$ cat src/rtl/terrain_scheduler.sv
// Per-frame scheduler for a small pool of terrain segments: moves each live segment
// one step per detected vsync, retires off-screen segments and spawns new ones.
module terrain_scheduler #(
  parameter int NUM_SLOTS    = 4,
  parameter int SPAWN_PERIOD = 60,
  parameter int SPAWN_X      = 180,
  parameter int SPAWN_Y      = 360,
  parameter int X_LIMIT      = 1280,
  parameter int Y_LIMIT      = 720
) (
  input  logic                   i_clk,
  input  logic                   i_rst,
  input  logic                   i_v_sync,
  input  logic                   i_active,
  input  logic                   i_spawn_req,
  output logic [16*NUM_SLOTS-1:0] o_slot_x,
  output logic [16*NUM_SLOTS-1:0] o_slot_y,
  output logic [NUM_SLOTS-1:0]   o_slot_valid,
  output logic                   o_frame_tick,
  output logic                   o_spawn_ack,
  output logic                   o_busy,
  output logic                   o_overflow
);

  localparam int IDX_W = (NUM_SLOTS > 1) ? $clog2(NUM_SLOTS) : 1;
  localparam int TMR_W = (SPAWN_PERIOD > 1) ? $clog2(SPAWN_PERIOD) : 1;
  localparam logic [15:0] X_LIM = 16'(X_LIMIT);
  localparam logic [15:0] Y_LIM = 16'(Y_LIMIT);
  localparam logic [15:0] X_SPAWN = 16'(SPAWN_X);
  localparam logic [15:0] Y_SPAWN = 16'(SPAWN_Y);

  typedef enum logic [1:0] {IDLE, UPDATE, SPAWN} state_e;

  state_e               state_q, state_d;
  logic [IDX_W-1:0]     idx_q, idx_d;
  logic [TMR_W-1:0]     timer_q, timer_d;
  logic                 pending_q, pending_d;
  logic [15:0]          x_q [NUM_SLOTS];
  logic [15:0]          x_d [NUM_SLOTS];
  logic [15:0]          y_q [NUM_SLOTS];
  logic [15:0]          y_d [NUM_SLOTS];
  logic [NUM_SLOTS-1:0] valid_q, valid_d;
  logic                 ack_q, ack_d;
  logic                 ovf_q, ovf_d;
  logic                 sync1_q, sync2_q, sync2_dly_q;
  logic                 rise_q, tick_q;
  logic                 rise;
  logic                 free_found;
  logic [IDX_W-1:0]     free_idx;

  assign rise = sync2_q & ~sync2_dly_q;

  // Lowest-index free slot; scanning downward lets the lowest index win.
  always_comb begin
    free_found = 1'b0;
    free_idx   = '0;
    for (int k = NUM_SLOTS - 1; k >= 0; k--) begin
      if (!valid_q[k]) begin
        free_found = 1'b1;
        free_idx   = IDX_W'(k);
      end
    end
  end

  always_comb begin
    state_d   = state_q;
    idx_d     = idx_q;
    timer_d   = timer_q;
    pending_d = pending_q;
    x_d       = x_q;
    y_d       = y_q;
    valid_d   = valid_q;
    ack_d     = 1'b0;
    ovf_d     = ovf_q;

    case (state_q)
      IDLE: begin
        if (rise && i_active) begin
          state_d = UPDATE;
          idx_d   = '0;
          if (timer_q == TMR_W'(SPAWN_PERIOD - 1)) begin
            timer_d   = '0;
            pending_d = 1'b1;
          end else begin
            timer_d = timer_q + 1'b1;
          end
        end
      end
      UPDATE: begin
        // Retirement tests the pre-update position, so a wrapped x lives one frame.
        if (valid_q[idx_q]) begin
          if (x_q[idx_q] >= X_LIM || y_q[idx_q] >= Y_LIM) begin
            valid_d[idx_q] = 1'b0;
          end else begin
            x_d[idx_q] = x_q[idx_q] - 16'd1;
            y_d[idx_q] = y_q[idx_q] + 16'd1;
          end
        end
        if (idx_q == IDX_W'(NUM_SLOTS - 1)) begin
          state_d = SPAWN;
          idx_d   = '0;
        end else begin
          idx_d = idx_q + 1'b1;
        end
      end
      SPAWN: begin
        state_d = IDLE;
        if (pending_q) begin
          if (free_found) begin
            x_d[free_idx]     = X_SPAWN;
            y_d[free_idx]     = Y_SPAWN;
            valid_d[free_idx] = 1'b1;
            pending_d         = 1'b0;
            ack_d             = 1'b1;
          end else begin
            ovf_d = 1'b1;
          end
        end
      end
      default: state_d = IDLE;
    endcase

    if (rise && state_q != IDLE) ovf_d = 1'b1;
    // A request on the service edge outranks the clear, so it is never lost.
    if (i_spawn_req) pending_d = 1'b1;
  end

  always_ff @(posedge i_clk) begin
    if (i_rst) begin
      state_q     <= IDLE;
      idx_q       <= '0;
      timer_q     <= '0;
      pending_q   <= 1'b0;
      x_q         <= '{default: '0};
      y_q         <= '{default: '0};
      valid_q     <= '0;
      ack_q       <= 1'b0;
      ovf_q       <= 1'b0;
      sync1_q     <= 1'b0;
      sync2_q     <= 1'b0;
      sync2_dly_q <= 1'b0;
      rise_q      <= 1'b0;
      tick_q      <= 1'b0;
    end else begin
      state_q     <= state_d;
      idx_q       <= idx_d;
      timer_q     <= timer_d;
      pending_q   <= pending_d;
      x_q         <= x_d;
      y_q         <= y_d;
      valid_q     <= valid_d;
      ack_q       <= ack_d;
      ovf_q       <= ovf_d;
      sync1_q     <= i_v_sync;
      sync2_q     <= sync1_q;
      sync2_dly_q <= sync2_q;
      rise_q      <= rise;
      tick_q      <= rise_q;
    end
  end

  always_comb begin
    o_slot_x = '0;
    o_slot_y = '0;
    for (int k = 0; k < NUM_SLOTS; k++) begin
      o_slot_x[16*k +: 16] = x_q[k];
      o_slot_y[16*k +: 16] = y_q[k];
    end
  end

  assign o_slot_valid = valid_q;
  assign o_frame_tick = tick_q;
  assign o_spawn_ack  = ack_q;
  assign o_busy       = (state_q != IDLE);
  assign o_overflow   = ovf_q;

endmodule

$ cat config.mk
export PLATFORM = asap7
export DESIGN_NAME = terrain_scheduler
export DESIGN_NICKNAME = d
export VERILOG_FILES = /design/src/rtl/terrain_scheduler.sv
export SDC_FILE = /design/constraint.sdc
export NUM_CORES = 1
export LEC_CHECK = 0
export ABC_AREA = 1
export BUFFER_PORTS_ARGS = -buffer_cell BUFx2_ASAP7_75t_R
export CAP_MARGIN = 40
export CORE_UTILIZATION = 45
export CORNER = WC
export CTS_BUF_LIST = BUFx8_ASAP7_75t_R
export DETAILED_ROUTE_END_ITERATION = 12
export GPL_TIMING_DRIVEN = 1
export PLACE_DENSITY = 0.66
export RECOVER_POWER = 25
export REMOVE_ABC_BUFFERS = 1
export SLEW_MARGIN = 15
export SYNTH_ARGS = -nofsm -noshare
export SYNTH_HDL_FRONTEND = slang
export SYNTH_SLANG_ARGS = --single-unit
export TNS_END_PERCENT = 20
$ cat constraint.sdc
# times in ps, capacitances in fF
create_clock -name i_clk -period 1190 [get_ports i_clk]
set_clock_uncertainty 15 [all_clocks]
set_input_delay 119 -clock i_clk [delete_from_list [all_inputs] [get_ports i_clk]]
set_output_delay 119 -clock i_clk [all_outputs]
set_load 0.5 [all_outputs]
==> After elaboration in Yosys (flattened, before gate mapping) <==
Cells that the tools add are included.
{ "totals": {"reg_bits": 150, "input_bits": 5, "output_inout_bits": 136, "wordCells": 144} }
{ "op_classes": {"n_addsub": 4, "order_cmp": 10, "eq_ne": 14, "muxes": 59, "n_bitwise": 15, "n_reduce_logical": 22} }
{ "ops": {"columns": ["op", "n"], "rows": [
  ["$mux 64", 8],
  ["$pmux 64 s2", 2],
  ["$bwmux 64", 2],
  ["$and 48x48->48", 2],
  ["$mux 16", 6],
  ["$not 48->48", 2],
  ["$bmux 16 s2", 2],
  ["$demux 16 s2", 2],
  ["$or 16x16->16", 2],
  ["$mux 1", 17],
  ["$add 16x1->16 const B", 1],
  ["$ge 16x10->1 const B", 1],
  ["$ge 16x11->1 const B", 1],
  ["$mux 2", 8],
  ["$mux 4", 4],
  ["$sub 16x1->16 const B", 1],
  ["$ne 2x2->1 const B", 7],
  ["$reduce_and 5->1", 2],
  ["$reduce_bool 2->1", 5],
  ["$pmux 2 s2", 2],
  ["$pmux 4 s2", 1],
  ["$add 6x1->6 const B", 1],
  ["$eq 6x6->1 const B", 1],
  ["$ge 3x3->1 const B", 2],
  ["25 further kinds", 42]
]} }

==> Longest topological paths before layout <==
Gate-level depths: netlist of the first run.
{ "depth": {"ltp_word": 14, "mapped_depth": 16, "depth_no_buf": 14} }

==> Worst setup path after synthesis of the first run <==
No wires, ideal clock.
{ "synth_path": {"path_kind": "register -> register", "start": "register idx_q[1]", "end": "register x_q (netlist bit o_slot_x[45])", "setup_time_ps": 30.0, "t_arrival_ps": 562.7, "t_required_ps": 1145.0, "path_slack_ps": 582.3, "path_stages_with_launch": 15, "path_buffers": 3, "synth_period_minus_slack_ps": 607.7, "path_cell_list": "DFFHQNx1 > BUFx6f > INVx2 > BUFx12f > BUFx6f > OAI21x1 > NAND2x1 > NOR2x1 > NAND2x1 > NOR3x1 > NAND3x1 > NAND2x1 > OAI21x1 > NOR2x1 > NOR2x1"} }
{ "synth_via": {"elab_chain_len": 9, "word_cells_on_any_way": 25, "cone_classes": "1 x add/sub; 4 x order compare; 2 x eq/ne; 14 x mux; 1 x bitwise; 3 x reduce/logical"} }
{ "synth_lines": {"columns": ["element", "line_no", "source"], "rows": [
  ["start, declared", "35", "logic [IDX_W-1:0] idx_q, idx_d;"],
  ["start signal, assigned", "146", "idx_q <= idx_d;"],
  ["$not 2->3 (not written as such)", "92, 95", null],
  ["$bmux 16 s2 (tied with other cells)", "92, 95", null],
  ["$mux 16 (not written as such) / $logic_and 1x1->1 (equally long branches)", "92, 95", null],
  ["$mux 16, on equally long branches", "92, 95", null],
  ["$sub 16x1->16 / $demux 16 s2 (equally long branches)", "95", "x_d[idx_q] = x_q[idx_q] - 16'd1;"],
  ["$bwmux 64", "95", null],
  ["$mux 64", "92", "if (x_q[idx_q] >= X_LIM || y_q[idx_q] >= Y_LIM) begin"],
  ["$mux 64", "91", "if (valid_q[idx_q]) begin"],
  ["$pmux 64 s2", "76", "case (state_q)"],
  ["end signal, assigned", "134", "x_q <= '{default: '0};"],
  ["end signal, assigned", "149", "x_q <= x_d;"],
  ["end, declared", "38", "logic [15:0] x_q [NUM_SLOTS];"]
]} }
Several ways; a longest one is shown, not always the timed one. The select of a mux whose other input is x is not followed.
A chain may end at the register's enable or synchronous reset.

==> Final worst setup path of the first run <==
{ "layout_path": {"start": "register idx_q[1]", "end": "register x_q (netlist bit o_slot_x[13])"} }
Same word-level chain as after synthesis.

==> results.tsv, run 1 <==
stage	metric	value	unit
outcome	status	complete, but fails checks	
outcome	violated_checks	max-slew violations	
drt	drt_wl_total	4276	um
global_route	grt_usage	0.1129	
timing	setup_viol	0	
hold_path	min_path_type	input port to flip-flop	
global_route	largest_net_degree_at_the_start_of_global_routing	53	
power	seq_power_share	0.471	
die	die_area	450.8	um^2
timing	worst_hold_slack_across_all_endpoints	39.94	ps
timing	post-route-period-util	0.7597	
power	power_frac_comb	0.177	
synth	avgSynthCellArea	0.1116	um^2
global_route	grt_overflow_total	0	
synth	synth_warnings	1	
drt	final_antenna_net_count	0	
job	drv_cap	0	
timing	finalMaxSlewViolations	37	
timing	tightest_slew	688.2	ps
power	cellLeakagePower	2563	nW
worst_setup_path	critical_path.most_common_cell	NOR2x1_ASAP7_75t_R	
drt	routed-via-count	12820	
placed_design	placedCellCount	1706	
die	initial_core_util	0.4595	
synth	synth_ff_type	DFFHQNx1_ASAP7_75t_R	
clock_network	postCtsSetupRepairBufs	0	
layout	syn_to_final_growth	8.285	%
drt	routed_wl_m4	414	um
timing	number_of_hold_violations_in_the_final_report	0	
timing	layout_setup_ws	286.0	ps
global_route	wire_length_of_the_first_global_routing_pass	6400	um
clock_network	cts_tree	done	
timing	timing.slew.headroom	-1.151	
power	power.net_switching	0.07471	mW
layout	finalNonFillerCells	1746	
drt	first_iter_violations	158	
worst_setup_path	critical_path.endpoint_type	flip-flop	
timing	fmax	1.106	GHz
synth	syn_area	166.5	um^2
worst_setup_path	cp_slowest_stage_delay	162	ps
worst_setup_path	crit_family	simple AND/OR/NAND/NOR gates	
power	relative_contribution_of_the_clock_network_to_total_power	0.352	
worst_setup_path	buf_inv_stages_crit_path	2	
worst_setup_path	timing.critical_path.fanout_max	29	
die	floorplan.die.height	21.23	um
clock_network	post_cts_resize_count	0	
worst_setup_path	arrival_time_at_the_worst_endpoint	959	ps
power	power.switching_fraction	0.2902	
die	ios	141	
synth	synthCells	1492	
drt	final_routed_drc_violation_total	0	
clock_network	cts_buffers	17	
clock_network	cts_root_buffer	BUFx8_ASAP7_75t_R	
power	p_int	0.1802	mW
worst_setup_path	worst_setup_path_start_kind	flip-flop	
drt	wl_m2	1651	um
synth	synth_async_sr_flop_share	0	
placed_design	place_ws	302.2	ps
synth	synth.ff_latch_count	150	
layout	final_core_utilization	0.4975	
synth	synth.lib_cells_used.distinct	32	
layout	layout-drive-gt1-share	0.2049	
worst_setup_path	timing.critical_path.slowest_stage_cell	DFFHQNx3_ASAP7_75t_R	
power	power-per-cell-area	1428	nW/um^2
timing	final.min_clock_period	904.0	ps
die	core_area	362.3	um^2
clock_network	numClockSinks	150	
synth	synth.yosys.seq_area_share	0.2627	
timing	grt_setup_unrepaired	no	
drt	via_count_normalized_by_instance_count	7.342	
timing	final.setup.tns	0	ps
drt	drtPass1Iterations	3	
layout	nNetsFinal	1598	
global_route	first_global_vias	11390	
clock_network	clkLatencyLatePin	95	ps
placed_design	gpl.final_weighted_congestion	0.6024	
clock_network	cts_buffer_depth	2	
clock_network	htree_levels	4	
power	peakVddDrop	0.7965	mV
worst_setup_path	required	1245	ps
die	num_rows	70	
drt	detail_route.wl_per_cell	2.449	um
placed_design	dp_hpwl	3049	um
layout	insertedDiodeCount	0	
drt	dr_wl_m3	2132	um
die	die_width	21.23	um
clock_network	worst_setup_hold_path_clk_slew	26	ps
clock_network	cts_hold_buf	0	
worst_setup_path	path_cells	INVx3 > OAI21x1 > NAND2x1 > NOR2x1 > NAND2x1 > NOR2x1 > NAND2x1 > OAI21x1 > NAND3x1 > BUFx2 > NOR2x1 > NOR2x1	
placed_design	count_of_buffers_inserted_at_the_top_level_ports	140	
worst_setup_path	timing.setup.critical_path_class	flip-flop to flip-flop	
==> sequential cells by signal, indices dropped and copies added, names as in the netlist, 2 cells and up <==
signal        cells
o_slot_x         64
o_slot_y         64
o_slot_valid      4
idx_q             2
state_q           2
timer_q           6
==> placed cells by master, fill, tap and decap left out, types with 7 or more instances in the layout <==
cell and count:
NOR3x1_ASAP7_75t_R 15, NAND2x1_ASAP7_75t_R 182, INVx1_ASAP7_75t_R 199, AOI21x1_ASAP7_75t_R 67, AND3x1_ASAP7_75t_R 31, AND2x2_ASAP7_75t_R 89, AO32x1_ASAP7_75t_R 19, DFFHQNx1_ASAP7_75t_R 148
NOR2x1_ASAP7_75t_R 266, OAI21x1_ASAP7_75t_R 240, BUFx8_ASAP7_75t_R 19, NAND3x1_ASAP7_75t_R 14, AO21x1_ASAP7_75t_R 48, OA21x2_ASAP7_75t_R 8, XOR2x2_ASAP7_75t_R 11, BUFx2_ASAP7_75t_R 158
OR3x1_ASAP7_75t_R 31, BUFx6f_ASAP7_75t_R 7
==> per-layer routing <==
| layer | part of all wire | GRT usage | vias to the layer above |
|---|---|---|---|
| M5 | 0.018 | 0.01849 | 0 |
| M2 | 0.39 | 0.2625 | 6986 |
| M4 | 0.097 | 0.03097 | 97 |
| M7 | 0 | 0 | - |
| M6 | 0 | 0 | 0 |
| M3 | 0.50 | 0.2339 | 790 |
| M1 | - | - | 4946 |
==> metrics by stage <==
stage | instance area, um^2 | power, mW
after floorplan | 158.3 | 0.1690
after global routing | 180.3 | 0.2638
after CTS | 179.2 | 0.2570
after global placement | 174.8 | 0.1696
final | 180.3 | 0.2575
after detailed placement | 175.0 | 0.1700
==> worst paths after layout <==
| path | startpoint | endpoint | slack, ps | depth (start not counted) |
|---|---|---|---|---|
| max | idx_q[1] | o_slot_x[13] | 286 | 12 |
| min | i_v_sync | sync1_q | 40 | 2 |
| max reg2reg | idx_q[1] | o_slot_x[13] | 286 | 12 |
| min reg2reg | sync1_q | sync2_q | 55 | 1 |
==> layout make-up <==
cell class / count / area [um^2]
Clock buffer: 19 / 3.324
Clock inverter: 13 / 0.8456
Fill cell: 2028 / 182.0
Inverter: 199 / 8.865
Multi-Input combinational cell: 1050 / 105.8
Sequential cell: 150 / 43.80
Tap cell: 140 / 4.082
Timing Repair Buffer: 175 / 13.56
==> Yosys cell counts, types with 8 or more instances <==
library cell	instances	area, um^2
DFFHQNx1_ASAP7_75t_R	150	43.74
AO32x1_ASAP7_75t_R	19	2.216
NOR3x1_ASAP7_75t_R	15	2.406
AND3x1_ASAP7_75t_R	31	2.712
AO21x1_ASAP7_75t_R	48	4.199
BUFx3_ASAP7_75t_R	17	1.487
BUFx4f_ASAP7_75t_R	8	0.9331
OAI21x1_ASAP7_75t_R	240	27.99
NOR2x1_ASAP7_75t_R	266	23.27
BUFx2_ASAP7_75t_R	57	4.155
NAND2x1_ASAP7_75t_R	182	15.92
OR3x1_ASAP7_75t_R	31	2.712
INVx1_ASAP7_75t_R	197	8.617
AND2x2_ASAP7_75t_R	89	7.786
NAND3x1_ASAP7_75t_R	14	2.245
XOR2x2_ASAP7_75t_R	11	1.764
AOI21x1_ASAP7_75t_R	67	7.815
OA21x2_ASAP7_75t_R	8	0.8165
==> logic make-up (layout without fill, tap and decap cells) <==
group / Yosys count / in the layout / share of synthesized area
XOR/XNOR: 17 / 17 / 0.01638
buffers and inverters: 292 / 406 / 0.1018
flip-flops: 150 / 150 / 0.2627
AND/OR/NAND/NOR: 634 / 634 / 0.3464
AO/OA/AOI/OAI: 399 / 399 / 0.2727
==> power groups by stage <==
stage / combinational [mW] / clock [mW] / sequential, mW
2_1_floorplan: 0.0431 / 0 / 0.126
3_3_place_gp: 0.0442 / 0 / 0.125
3_5_place_dp: 0.0446 / 0 / 0.125
4_1_cts: 0.0447 / 0.0911 / 0.121
5_1_grt: 0.0474 / 0.0952 / 0.121
6_report: 0.0456 / 0.0907 / 0.121
==> worst reg2reg max path, delay by kind of cell, from the launching register on <==
family,cells,stage delay (ps)
AO/OA/AOI/OAI,2,100
buffers and inverters,2,248
flip-flops,1,162
AND/OR/NAND/NOR,8,358
Note: power is estimated with default switching activity, not from simulation.
==> inputs of run 2 (changes only) <==
==> constraint.sdc (replaced) <==
# times in ps, capacitances in fF
create_clock -name i_clk -period 930 [get_ports i_clk]
set_clock_uncertainty 15 [all_clocks]
set_input_delay 93 -clock i_clk [delete_from_list [all_inputs] [get_ports i_clk]]
set_output_delay 93 -clock i_clk [all_outputs]
set_load 0.5 [all_outputs]
==> run 2 against run 1 <==
Compared with the run above: the flow still finishes with violations (max-slew violations); sequential power up 28%; die area unchanged; clock-buffer cell count fell by 1; critical path depth grew 1; hold slack got worse by 27 ps; register-to-register slack got worse by 160 ps; maximum frequency rose by 13%; setup slack got worse by 160 ps; sequential cell count is the same; combinational power increased by 26%; largest cell class unchanged; largest power group unchanged.
==> results.tsv, run 2 (same netlist as run 1, synthesis figures left out) <==
stage	metric	value	unit
drt	drt_wl_total	4279	um
drt	routed-via-count	12930	
die	initial_core_util	0.4595	
timing	timing.slew.headroom	-0.7582	
worst_setup_path	timing.critical_path.slowest_stage_cell	DFFHQNx3_ASAP7_75t_R	
clock_network	cts_buffer_depth	2	
die	core_area	362.3	um^2
die	num_rows	70	
clock_network	cts_hold_buf	0	
layout	syn_to_final_growth	8.111	%
die	die_area	450.8	um^2
drt	wl_m2	1656	um
power	cellLeakagePower	2560	nW
job	drv_cap	0	
global_route	wire_length_of_the_first_global_routing_pass	6386	um
timing	fmax	1.250	GHz
drt	final_antenna_net_count	0	
hold_path	min_path_type	input port to flip-flop	
outcome	status	complete, but fails checks	
clock_network	cts_root_buffer	BUFx8_ASAP7_75t_R	
global_route	grt_usage	0.1133	
worst_setup_path	buf_inv_stages_crit_path	3	
layout	insertedDiodeCount	0	
placed_design	placedCellCount	1705	
global_route	grt_overflow_total	0	
clock_network	clkLatencyLatePin	95	ps
timing	setup_viol	0	
die	ios	141	
timing	finalMaxSlewViolations	32	
timing	tightest_slew	562.6	ps
global_route	first_global_vias	11350	
layout	layout_common_cells	NOR2x1_ASAP7_75t_R (266), OAI21x1_ASAP7_75t_R (240), INVx1_ASAP7_75t_R (193)	
timing	layout_setup_ws	129.8	ps
drt	routed_wl_m4	428	um
die	die_width	21.23	um
power	peakVddDrop	0.9883	mV
clock_network	worst_setup_hold_path_clk_slew	27	ps
clock_network	numClockSinks	150	
worst_setup_path	path_cells	INVx4 > BUFx6f > NAND2x1 > AOI21x1 > NOR2x1 > NAND2x1 > NAND2x1 > AOI21x1 > OAI21x1 > NAND3x1 > BUFx3 > NOR2x1 > NOR2x1	
global_route	largest_net_degree_at_the_start_of_global_routing	68	
clock_network	cts_tree	done	
worst_setup_path	critical_path.endpoint_type	flip-flop	
timing	number_of_hold_violations_in_the_final_report	0	
clock_network	post_cts_resize_count	0	
drt	dr_wl_m3	2122	um
clock_network	htree_levels	4	
layout	filler_cell_count	1997	
clock_network	postCtsSetupRepairBufs	0	
power	power-per-cell-area	1831	nW/um^2
placed_design	place_ws	144.1	ps
timing	post-route-period-util	0.8604	
worst_setup_path	worst_setup_path_start_kind	flip-flop	
worst_setup_path	timing.critical_path.fanout_max	41	
layout	leading_cell_type_in_the_layout_fill_and_taps_excluded	NOR2x1_ASAP7_75t_R	
placed_design	gpl.final_weighted_congestion	0.5876	
layout	layout-drive-gt1-share	0.2056	
worst_setup_path	crit_family	buffers and inverters	
clock_network	cts_buffers	17	
placed_design	dp_hpwl	2990	um
drt	drtPass1Iterations	6	
drt	via_count_normalized_by_instance_count	7.431	
worst_setup_path	timing.setup.critical_path_class	flip-flop to flip-flop	
die	floorplan.die.height	21.23	um
layout	nNetsFinal	1593	
timing	grt_setup_unrepaired	no	
worst_setup_path	required	986	ps
drt	final_routed_drc_violation_total	0	
outcome	violated_checks	max-slew violations	
placed_design	count_of_buffers_inserted_at_the_top_level_ports	140	
layout	finalNonFillerCells	1740	
worst_setup_path	arrival_time_at_the_worst_endpoint	856	ps
drt	detail_route.wl_per_cell	2.459	um
worst_setup_path	cp_slowest_stage_delay	119	ps
drt	first_iter_violations	234	
timing	final.min_clock_period	800.2	ps
==> run 2: changes by cell type in the layout (fill, tap and decap cells not counted) <==
cell                previous run  this run
BUFx12_ASAP7_75t_R             0         1
INVx2_ASAP7_75t_R              5         7
BUFx5_ASAP7_75t_R              1         3
BUFx3_ASAP7_75t_R              5         7
BUFx2_ASAP7_75t_R            158       152
INVx1_ASAP7_75t_R            199       193
INVx5_ASAP7_75t_R              3         2
BUFx6f_ASAP7_75t_R             7         6
BUFx4f_ASAP7_75t_R             4         1
INVx6_ASAP7_75t_R              0         1
INVx3_ASAP7_75t_R              2         5
BUFx8_ASAP7_75t_R             19        18
INVx4_ASAP7_75t_R              3         4
==> run 2: layout make-up <==
| type | instances | area (um^2) | area share |
|---|---|---|---|
| Multi-Input combinational cell | 1050 | 105.8 | 0.5878 |
| Sequential cell | 150 | 43.80 | 0.2434 |
| Timing Repair Buffer | 170 | 13.27 | 0.07372 |
| Inverter | 199 | 8.865 | 0.04925 |
| Tap cell | 140 | 4.082 | 0.02268 |
| Clock buffer | 18 | 3.149 | 0.01750 |
| Clock inverter | 13 | 1.021 | 0.005671 |
==> run 2: per-layer routing <==
metal  part of all wire  global-route usage  vias to the layer above
M7                    0                   0                        -
M6                    0                   0                        0
M5                0.017             0.01893                        0
M4                 0.10             0.03303                      101
M3                 0.50              0.2333                      846
M2                 0.39              0.2634                     7048
M1                    -                   -                     4935
==> run 2: through the flow <==
| step | hold WS [ps] | TNS (ps) | utilization | cell area (um^2) | power, mW |
|---|---|---|---|---|---|
| 4_1_cts | 9.973 | 0 | 0.4951 | 179.4 | 0.3295 |
| 6_report | 13.04 | 0 | 0.4967 | 180.0 | 0.3295 |
| 3_5_place_dp | 57.41 | 0 | 0.4836 | 175.2 | 0.2169 |
| 5_1_grt | 6.337 | 0 | 0.4967 | 180.0 | 0.3380 |
| 3_3_place_gp | 56.78 | 0 | 0.4836 | 175.2 | 0.2165 |
| 2_1_floorplan | 55.20 | -90795 | - | 158.3 | 0.2156 |
==> run 2: worst paths after layout <==
| check | slack [ps] | from | end | depth (start not counted) |
|---|---|---|---|---|
| max | 130 | idx_q[0] | o_slot_x[13] | 13 |
| min | 13 | i_v_sync | sync1_q | 2 |
| max reg2reg | 130 | idx_q[0] | o_slot_x[13] | 13 |
| min reg2reg | 57 | sync1_q | sync2_q | 1 |
==> run 2: report_power, final <==
part	switching, mW	internal, mW	leakage (nW)
Sequential	0.00149	0.153	380
Clock	0.0612	0.0559	75.0
Combinational	0.0359	0.0195	2110
Total	0.0986	0.228	2560
==> run 2: worst register-to-register path, stage by stage, from the launching register on <==
cell and delay, ps:
DFFHQNx3_ASAP7_75t_R 119, INVx4_ASAP7_75t_R 90, BUFx6f_ASAP7_75t_R 87, NAND2x1_ASAP7_75t_R 25, AOI21x1_ASAP7_75t_R 22, NOR2x1_ASAP7_75t_R 46
NAND2x1_ASAP7_75t_R 34, NAND2x1_ASAP7_75t_R 22, AOI21x1_ASAP7_75t_R 26, OAI21x1_ASAP7_75t_R 50, NAND3x1_ASAP7_75t_R 46, BUFx3_ASAP7_75t_R 108
NOR2x1_ASAP7_75t_R 68, NOR2x1_ASAP7_75t_R 21
==> inputs of run 3 (changes only) <==
--- a/config.mk
+++ b/config.mk
@@ -10,7 +10,6 @@
 export CAP_MARGIN = 40
 export CORE_UTILIZATION = 45
 export CORNER = WC
-export CTS_BUF_LIST = BUFx8_ASAP7_75t_R
 export DETAILED_ROUTE_END_ITERATION = 12
 export GPL_TIMING_DRIVEN = 1
 export PLACE_DENSITY = 0.66
==> run 3 against run 2 <==
Compared with the run above: the flow still finishes with violations (max-slew violations); setup slack got worse by 2.8 ps; register-to-register slack got worse by 3 ps; sequential cell count unchanged; non-clock buffer count increased by 2; die area unchanged; via count decreased by 0.35%; clock power increased by 40%; critical path depth decreased by 2; final cell count increased by 0.11%; clock-buffer cell count increased by 7; critical endpoint is now o_slot_y[34]; largest cell class unchanged.
==> results.tsv, run 3 (same netlist as run 1, synthesis figures left out) <==
stage	metric	value	unit
die	die_area	450.8	um^2
clock_network	worst_setup_hold_path_clk_slew	25	ps
die	floorplan.die.height	21.23	um
worst_setup_path	cp_slowest_stage_delay	118	ps
timing	timing.slew.headroom	-0.7759	
global_route	grt_overflow_total	0	
worst_setup_path	critical_path.most_common_cell	NOR2x1_ASAP7_75t_R	
drt	dr_wl_m3	2123	um
layout	syn_to_final_growth	9.310	%
worst_setup_path	required	1032	ps
placed_design	dp_hpwl	2990	um
clock_network	cts_root_buffer	BUFx4_ASAP7_75t_R	
layout	layout-drive-gt1-share	0.2072	
hold_path	worstHoldStart	i_spawn_req	
worst_setup_path	timing.critical_path.slowest_stage_cell	DFFHQNx3_ASAP7_75t_R	
drt	via_count_normalized_by_instance_count	7.397	
layout	filler_cell_count	1982	
clock_network	cts_hold_buf	1	
drt	wl_m2	1672	um
die	ios	141	
worst_setup_path	setup.worst_path.start	idx_q[0]	
worst_setup_path	critical_path.endpoint_type	flip-flop	
layout	final_core_utilization	0.5023	
worst_setup_path	r2r_start	idx_q[0]	
layout	layout_common_cells	NOR2x1_ASAP7_75t_R (266), OAI21x1_ASAP7_75t_R (240), INVx1_ASAP7_75t_R (192)	
power	cellLeakagePower	2611	nW
clock_network	clkLatencyLatePin	129	ps
global_route	first_global_vias	11400	
timing	grt_setup_unrepaired	no	
power	peakVddDrop	1.654	mV
layout	insertedDiodeCount	0	
drt	routed-via-count	12890	
job	drv_cap	0	
worst_setup_path	worst_setup_path_start_kind	flip-flop	
timing	tightest_slew	568.3	ps
worst_setup_path	timing.setup.critical_path_class	flip-flop to flip-flop	
timing	number_of_hold_violations_in_the_final_report	0	
drt	final_routed_drc_violation_total	0	
layout	register_area	43.80	um^2
drt	final_antenna_net_count	0	
timing	final.min_clock_period	803.0	ps
timing	final.setup.tns	0	ps
placed_design	gpl.final_weighted_congestion	0.5876	
timing	finalMaxSlewViolations	32	
layout	multiInputGateArea	105.8	um^2
power	power-per-cell-area	2069	nW/um^2
worst_setup_path	path_cells	INVx4 > BUFx6f > NOR2x1 > INVx1 > NOR2x1 > NOR2x1 > INVx1 > NAND3x1 > BUFx3 > AND2x2 > NOR2x1	
clock_network	cts_buffers	17	
timing	fmax	1.245	GHz
timing	setup_viol	0	
layout	nNetsFinal	1595	
layout	leading_cell_type_in_the_layout_fill_and_taps_excluded	NOR2x1_ASAP7_75t_R	
die	num_rows	70	
worst_setup_path	timing.critical_path.fanout_max	38	
drt	drtPass1Iterations	7	
global_route	largest_net_degree_at_the_start_of_global_routing	68	
global_route	grt_usage	0.1133	
clock_network	htree_levels	4	
clock_network	numClockSinks	150	
hold_path	min_path_type	input port to flip-flop	
global_route	wire_length_of_the_first_global_routing_pass	6393	um
drt	detail_route.wl_per_cell	2.459	um
clock_network	cts_buffer_depth	2	
placed_design	count_of_buffers_inserted_at_the_top_level_ports	140	
clock_network	cts_tree	done	
clock_network	postCtsSetupRepairBufs	0	
worst_setup_path	buf_inv_stages_crit_path	5	
drt	routed_wl_m4	412	um
power	fin_total_pwr	0.3764	mW
timing	post-route-period-util	0.8634	
worst_setup_path	arrival_time_at_the_worst_endpoint	905	ps
die	initial_core_util	0.4595	
outcome	violated_checks	max-slew violations	
outcome	status	complete, but fails checks	
drt	drt_wl_total	4283	um
die	core_area	362.3	um^2
drt	first_iter_violations	208	
die	die_width	21.23	um
worst_setup_path	crit_family	buffers and inverters	
clock_network	post_cts_resize_count	0	
-- run 3: final cells by class --
type,count,area share
Clock inverter,6,0.002965
Timing Repair Buffer,172,0.07371
Tap cell,140,0.02243
Multi-Input combinational cell,1050,0.5814
Sequential cell,150,0.2407
Inverter,199,0.04871
Clock buffer,25,0.03013
-- run 3: final timing paths --
path	end	slack, ps	depth (start not counted)
max reg2reg	o_slot_y[34]	127	11
min reg2reg	sync2_q	57	1
min	pending_q	13	3
max	o_slot_y[34]	127	11
-- run 3: worst register-to-register path, stage by stage (launching register included) --
cell	delay, ps
DFFHQNx3_ASAP7_75t_R	118
INVx4_ASAP7_75t_R	91
BUFx6f_ASAP7_75t_R	87
NOR2x1_ASAP7_75t_R	63
INVx1_ASAP7_75t_R	53
NOR2x1_ASAP7_75t_R	68
NOR2x1_ASAP7_75t_R	40
INVx1_ASAP7_75t_R	24
NAND3x1_ASAP7_75t_R	31
BUFx3_ASAP7_75t_R	103
AND2x2_ASAP7_75t_R	82
NOR2x1_ASAP7_75t_R	18
-- run 3: power breakdown --
part,switching (mW),internal (mW)
Sequential,0.00151,0.153
Combinational,0.0360,0.0196
Clock,0.0634,0.100
-- run 3: metal layers --
metal  part of all wire  GRT usage
M3                 0.50     0.2345
M7                    0          0
M4                0.096    0.03226
M2                 0.39     0.2632
M5                0.018    0.01813
M6                    0          0
-- run 3: metrics by stage --
| step | hold WS (ps) | instance area (um^2) | instances | setup WS [ps] |
|---|---|---|---|---|
| 2_1_floorplan | 55.20 | 158.3 | 1399 | -706.0 |
| 3_3_place_gp | 56.78 | 175.2 | 1705 | 152.0 |
| 3_5_place_dp | 57.41 | 175.2 | 1705 | 144.1 |
| 4_1_cts | 2.625 | 181.3 | 1737 | 140.6 |
| 5_1_grt | 5.429 | 182.0 | 1742 | 105.6 |
| 6_report | 13.48 | 182.0 | 1742 | 127.0 |
